===== src/rtl/clk1_div_ctrl.sv =====
// Programmable clock divider: turns clk1 into a glitch-free 50% duty clk_out with a
// rising-edge tick strobe. Ratio changes and stops only land on period boundaries.
module clk1_div_ctrl #(
    parameter int CNT_W = 16
) (
    input  logic             clk1,
    input  logic             rst,
    input  logic             cfg_valid,
    input  logic [CNT_W-1:0] cfg_half,
    output logic             cfg_ready,
    input  logic             start,
    input  logic             stop,
    output logic             clk_out,
    output logic             tick,
    output logic             busy
);

    typedef enum logic [1:0] {
        IDLE  = 2'd0,
        RUN   = 2'd1,
        DRAIN = 2'd2
    } state_t;

    localparam logic [CNT_W-1:0] ONE = {{(CNT_W-1){1'b0}}, 1'b1};

    state_t           state;
    state_t           state_nx;
    logic [CNT_W-1:0] cnt;
    logic [CNT_W-1:0] cnt_nx;
    logic [CNT_W-1:0] half;
    logic [CNT_W-1:0] half_nx;
    logic [CNT_W-1:0] pend_half;
    logic [CNT_W-1:0] pend_half_nx;
    logic             pend_v;
    logic             pend_v_nx;
    logic             clk_out_nx;
    logic             tick_nx;

    logic             xfer;
    logic             wrap;
    logic             fall;
    logic             do_step;
    logic             boundary;
    logic [CNT_W-1:0] cfg_val;

    assign xfer    = cfg_valid & cfg_ready;
    assign cfg_val = (cfg_half == '0) ? ONE : cfg_half;
    assign wrap    = (cnt == (half - ONE));
    assign fall    = wrap & clk_out;
    assign busy    = (state != IDLE);

    // A stop seen during a low phase ends the run immediately; everything else in
    // RUN or DRAIN advances the divider by one clk1 cycle.
    assign do_step = (state == DRAIN) || ((state == RUN) && !(stop && !clk_out));

    always_comb begin
        state_nx     = state;
        cnt_nx       = cnt;
        half_nx      = half;
        pend_half_nx = pend_half;
        pend_v_nx    = pend_v;
        clk_out_nx   = clk_out;
        tick_nx      = 1'b0;
        boundary     = 1'b0;

        if (do_step) begin
            if (wrap) begin
                cnt_nx     = '0;
                clk_out_nx = !clk_out;
                tick_nx    = !clk_out;
            end else begin
                cnt_nx = cnt + ONE;
            end
        end

        case (state)
            IDLE: begin
                cnt_nx     = '0;
                clk_out_nx = 1'b0;
                if (xfer) begin
                    half_nx = cfg_val;
                end
                if (start && !stop) begin
                    state_nx = RUN;
                end
            end
            RUN: begin
                if (stop && !clk_out) begin
                    state_nx   = IDLE;
                    cnt_nx     = '0;
                    clk_out_nx = 1'b0;
                    boundary   = 1'b1;
                end else begin
                    boundary = fall;
                    if (stop) begin
                        state_nx = fall ? IDLE : DRAIN;
                    end
                end
            end
            DRAIN: begin
                boundary = fall;
                if (fall) begin
                    state_nx = IDLE;
                end
            end
            default: begin
                state_nx   = IDLE;
                cnt_nx     = '0;
                clk_out_nx = 1'b0;
            end
        endcase

        if (boundary && pend_v) begin
            half_nx   = pend_half;
            pend_v_nx = 1'b0;
        end

        // A transfer can only happen with nothing pending, so it never collides with
        // the boundary load above; if the run is ending this edge, load it directly.
        if (xfer && (state != IDLE)) begin
            if (state_nx == IDLE) begin
                half_nx = cfg_val;
            end else begin
                pend_half_nx = cfg_val;
                pend_v_nx    = 1'b1;
            end
        end
    end

    always_ff @(posedge clk1) begin
        if (rst) begin
            state     <= IDLE;
            cnt       <= '0;
            half      <= ONE;
            pend_half <= ONE;
            pend_v    <= 1'b0;
            clk_out   <= 1'b0;
            tick      <= 1'b0;
            cfg_ready <= 1'b1;
        end else begin
            state     <= state_nx;
            cnt       <= cnt_nx;
            half      <= half_nx;
            pend_half <= pend_half_nx;
            pend_v    <= pend_v_nx;
            clk_out   <= clk_out_nx;
            tick      <= tick_nx;
            cfg_ready <= !pend_v_nx;
        end
    end

endmodule

===== config.mk =====
export PLATFORM = asap7
export DESIGN_NAME = clk1_div_ctrl
export DESIGN_NICKNAME = d
export VERILOG_FILES = /design/src/rtl/clk1_div_ctrl.sv
export SDC_FILE = /design/constraint.sdc
export NUM_CORES = 1
export LEC_CHECK = 0
export ABC_CLOCK_PERIOD_IN_PS = 430
export BUFFER_PORTS_ARGS = -buffer_cell BUFx2_ASAP7_75t_R
export CORE_ASPECT_RATIO = 1.2
export CORE_MARGIN = 3
export CORE_UTILIZATION = 55
export CORNER = BC
export DETAILED_ROUTE_END_ITERATION = 8
export PLACE_DENSITY = 0.85
export SYNTH_ARGS = -nofsm -noshare
export SYNTH_HDL_FRONTEND = slang
export SYNTH_SLANG_ARGS = --single-unit

===== constraint.sdc =====
# times in ps, capacitances in fF
create_clock -name clk1 -period 430 [get_ports clk1]
set_input_delay 21.5 -clock clk1 [delete_from_list [all_inputs] [get_ports clk1]]
set_output_delay 21.5 -clock clk1 [all_outputs]
set_load 1 [all_outputs]

==> Yosys cells after proc, flatten, opt, wreduce, memory -nomap -nowiden <==
Index checks and enable logic that the tools add are counted.
{ "op_classes": {"n_addsub": 2, "eq_ne": 3, "muxes": 25, "bitwise": 5, "n_reduce_logical": 16} }
{ "op_table": {"columns": ["operator", "n"], "rows": [
  ["$mux 16", 9],
  ["$pmux 16 s2", 1],
  ["$add 16x1->16 const B", 1],
  ["$eq 16x16->1", 1],
  ["$logic_not 16->1", 1],
  ["$sub 16x1->16 const B", 1],
  ["$mux 2", 5],
  ["$mux 1", 7],
  ["$pmux 2 s3", 1],
  ["$logic_and 1x1->1", 5],
  ["$logic_not 1->1", 4],
  ["$logic_not 2->1", 2],
  ["$pmux 1 s2", 2],
  ["$not 1->1", 3],
  ["$reduce_or 3->1", 1],
  ["$and 1x1->1", 2],
  ["$eq 2x1->1 const B", 1],
  ["$eq 2x2->1 const B", 1],
  ["$reduce_and 2->1", 1],
  ["$reduce_bool 2->1", 1],
  ["$logic_or 1x1->1", 1]
]} }
{ "totals": {"register_bits": 54, "in_bits": 21, "out_inout_bits": 4, "wordCells": 59} }

==> Depth between registers and ports, before layout <==
{ "logic_depth": {"ltp_word": 11, "mapped_depth": 11, "mapped_depth_nobuf": 8} }

==> Worst setup path after synthesis <==
No wires, ideal clock.
{ "synth_path": {"kind": "register -> register", "start": "register half[7]", "end": "register half[10]", "setup_ps": 15.2, "t_arrival_ps": 307.3, "t_required_ps": 414.8, "setup_slack_ps": 107.5, "stages_incl_launch_ff": 11, "n_path_buf": 2, "synth_period_minus_slack_ps": 322.5, "cell_sequence": "DFFHQNx1 -> AND5x2 -> AND5x1 -> XNOR2x2 -> OR4x1 -> OR5x1 -> BUFx6f -> AO21x1 -> NAND3x1 -> BUFx3 -> OA211x2"} }
{ "synth_between": {"elab_chain_len": 10, "word_cells_on_any_way": 15, "classes_between": "add/sub: 1; eq/ne: 1; mux: 10; bitwise: 1; reduce/logical: 2"} }
{ "synth_rtl": {"columns": ["element", "line_no", "rtl"], "rows": [
  ["from (decl)", "30", "logic [CNT_W-1:0] half;"],
  ["from (signal assigned)", "143", "half <= half_nx;"],
  ["$sub 16x1->16 (*)", "48", "assign wrap = (cnt == (half - ONE));"],
  ["$eq 16x16->1 (*)", "48", null],
  ["$and 1x1->1 (*)", "49", "assign fall = wrap & clk_out;"],
  ["$mux 2", "96", "state_nx = fall ? IDLE : DRAIN;"],
  ["$mux 2", "95", "if (stop) begin"],
  ["$mux 2", "88", "if (stop && !clk_out) begin"],
  ["$pmux 2 s3", "76", "case (state)"],
  ["$logic_not 2->1", "121", "if (state_nx == IDLE) begin"],
  ["$mux 16", "121", null],
  ["$mux 16 (*)", "120", "if (xfer && (state != IDLE)) begin"]
]} }
Every way passes the cells marked *; elsewhere a longest branch is shown, timed or not.
A chain may end at the register's enable or synchronous reset.

==> Final worst setup path <==
{ "layout_path": {"start": "register half[0]", "end": "register pend_half[10]"} }
{ "layout_between": {"elab_chain_len": 10, "word_cells_on_any_way": 11, "classes_between": "add/sub: 1; eq/ne: 1; mux: 5; bitwise: 2; reduce/logical: 2"} }
{ "layout_rtl": {"columns": ["element", "line_no", "rtl"], "rows": [
  ["$sub 16x1->16 (*)", "48", null],
  ["$eq 16x16->1 (*)", "48", null],
  ["$and 1x1->1 (*)", "49", null],
  ["$mux 2", "96", null],
  ["$mux 2", "95", null],
  ["$mux 2", "88", null],
  ["$pmux 2 s3 (*)", "76", null],
  ["$logic_not 2->1 (*)", "121", null],
  ["$not 1->1 (no source line) (*)", null, null],
  ["$reduce_and 2->1 (no source line) (*)", null, null],
  ["to (signal assigned)", "144", "pend_half <= pend_half_nx;"],
  ["to (decl)", "32", "logic [CNT_W-1:0] pend_half;"]
]} }
Marks and branches as above.

==> impl_metrics.tcl <==
set metrics [dict create \
    post-cts-setup-buffers 0 \
    gp_congestion 0.5299 \
    power_mw 0.3717 \
    syn_area_sq_um 47.02 \
    synth_fp_nets 406 \
    ys.flop_type "DFFHQNx1" \
    max_stage_delay_ps 51 \
    dr_total_vias 3336 \
    critPathRequiredTime_ps 465 \
    avgViaCountPerCell 6.921 \
    antenna_cells 0 \
    r2r_end "pend_half[10]" \
    drt-total-wl_um 860 \
    initial_core_util 0.5780 \
    insertion_delay_ps 45 \
    wl_m2_um 298 \
    status "finished clean" \
    async_flop_share 0 \
    fin_util 0.6237 \
    final_nets 431 \
    cts_tree "done" \
    cp.arrival_ps 402 \
    fin_crit_sh 0.8528 \
    period_needed_ps 366.7 \
    syn_inst 385 \
    synth_area_per_cell_sq_um 0.1221 \
    highest_layer "M5" \
    first_pass_iters 4 \
    drive_above_1_share 0.3293 \
    timing.fmax_mhz 2727 \
    cts.clk_slew.worst_paths_ps 38 \
    setup_viol 0 \
    min_to "cfg_ready" \
    syn_to_final_growth_pct 7.908 \
    die_area_sq_um 232.9 \
    hold_path_depth 3 \
    crit_buf_inv 0 \
    dr_wl_m3_um 441 \
    worstPathMaxFanout 18 \
    r2r_cells 8 \
    dr.first_iter.drc_count 81 \
    slowest_stage "DFFHQNx1" \
    min_from "rst" \
    rsz0062_at_grt "no" \
    grt_pass1_wl_um 1393 \
    clock_sinks 54 \
    htree_levels 2 \
    crit_chain "AND4x2 > AND5x1 > XNOR2x2 > OR4x1 > OR5x1 > AO21x1 > NAND2x2 > OA211x2" \
    clockBufferDepth 2 \
    p_per_area_mw_per_mm2 7325 \
    cts_resized 0 \
    core_sq_um 81.36 \
    setup_ws_ps 63.28 \
    ant_nets 0 \
    worst-slew-pin-transition_ps 149.5 \
    die_h_um 16.13 \
    drcViolationCount 0 \
    r2r_setup_slack_ps 63 \
    ir_drop_v 0.002108 \
    grt-ovfl-total 0 \
    min_path_type "primary input to register" \
    route.m4.wl_um 93 \
    path_class "register to register" \
    die_w_um 14.44 \
    setup_tns_ps 0 \
    postCtsHoldBufs 17 \
    regToRegStartpoint "half[0]" \
    ys_ff_latch 54 \
    grt_pass1_vias 3167 \
    p_leak_nw 32.54 \
    fp-row-count 36 \
    fin_skew_ps 5.213 \
    clockRootBuffer "BUFx2" \
    cts_made_buffers 5 \
    ios 25 \
    end_kind "register" \
    crit_family "simple AND/OR/NAND/NOR gates" \
    drv_slew 0 \
    slew_headroom 0.5330 \
    synth_cell_types 29 \
    dpl.hpwl_um 676.9 \
    start_kind "register" \
    hold_viol_final 0 \
    io_buffers 24 \
    avgRoutedWirePerCell_um 1.784 \
    yosysSeqAreaShare 0.3349 \
    ys_warn_count 1 \
    whs_ps 5.381 \
    grt_use_total 0.04349 \
    drv_cap 0 \
    dp_worst_setup_slack_ps 69.61 \
    grt_max_degree 34 \
]
-- synth_stat cells, drive strengths merged, types with 4 or more instances --
cell type / count / area (sq um)
AND3: 36 / 3.149
AO21: 37 / 3.237
NAND2: 20 / 1.808
OA21: 4 / 0.4082
OR4: 7 / 0.7144
AND4: 10 / 1.035
AND2: 11 / 0.9623
XNOR2: 18 / 2.887
OR5: 6 / 0.6998
DFFHQN: 54 / 15.75
OR2: 11 / 0.9623
OR3: 40 / 3.499
OA211: 32 / 3.732
XOR2: 7 / 1.123
INV: 45 / 1.968
AOI21: 6 / 0.6998
OAI21: 5 / 0.5832
BUF: 24 / 2.056
-- routing by layer --
layer,GRT usage,up-vias
M1,-,1396
M2,0.08539,1759
M3,0.09193,164
M4,0.02078,17
M5,0.01217,0
M6,0,0
M7,0,-
-- stage by stage --
stage,std cells,area (sq um)
floorplan,385,47.02
global placement,458,48.90
detailed placement,458,48.90
CTS,482,50.74
global route,482,50.74
finish,482,50.74
-- worst max-delay path by stage --
stage          slack [ps]       endpoint  startpoint  cells past startpoint
4_1_cts                68  pend_half[10]     half[2]                      8
3_5_place_dp           70   pend_half[1]     half[2]                      8
2_1_floorplan         108       half[10]     half[7]                     10
3_3_place_gp           75   pend_half[1]     half[2]                      8
5_1_grt                56  pend_half[10]     half[2]                      8
6_report               63  pend_half[10]     half[0]                      8
-- layout by cell type (no fill, tap or decap), drive strengths merged --
cell type,count
AO221,1
NAND3,1
AO21,37
OR4,7
AND4,10
XNOR2,18
XOR2,7
OR5,6
NOR2,3
OA211,32
AND2,11
NAND2,20
BUF,47
OR2,11
AND3,36
AOI21,6
AND5,3
OA21,4
NOR3,3
OAI21,5
DFFHQN,54
AOI211,1
INV,47
OR3,40
-- flip-flops by register name, indices dropped and copies added (netlist names) --
signal / flops
cfg_ready: 1
clk_out: 1
cnt: 16
half: 16
pend_half: 16
pend_v: 1
state: 2
tick: 1
-- tightest hold or removal path, stage by stage --
cell    delay, ps
BUFx2          11
BUFx2          17
AO21x1         15
-- power by group --
group / switching (mW) / total (mW) / internal [mW]
registers: 0.00803 / 0.204 / 0.196
clock network: 0.0647 / 0.0857 / 0.0210
logic: 0.0381 / 0.0816 / 0.0434
total: 0.111 / 0.372 / 0.261
-- cell families (layout without fill, tap and decap cells) --
kind of cell | count (synthesis) | after routing | synth area share
AOI/OAI and AO/OA | 86 | 86 | 0.1910
and+or+nand+nor | 151 | 151 | 0.3033
xor gates and xnor gates | 25 | 25 | 0.08527
DFF | 54 | 54 | 0.3349
buffers and inverters | 69 | 94 | 0.08558
-- final cells by class --
cell class / count / area [sq um]
multi-input combinational: 262 / 27.25
inverter: 45 / 1.968
clock buffer: 5 / 0.3645
fill: 405 / 30.62
sequential: 54 / 15.75
timing repair buffer: 42 / 3.076
tap: 72 / 2.100
clock inverter: 2 / 0.2333
No activity file was read; power rests on OpenSTA's default activity.
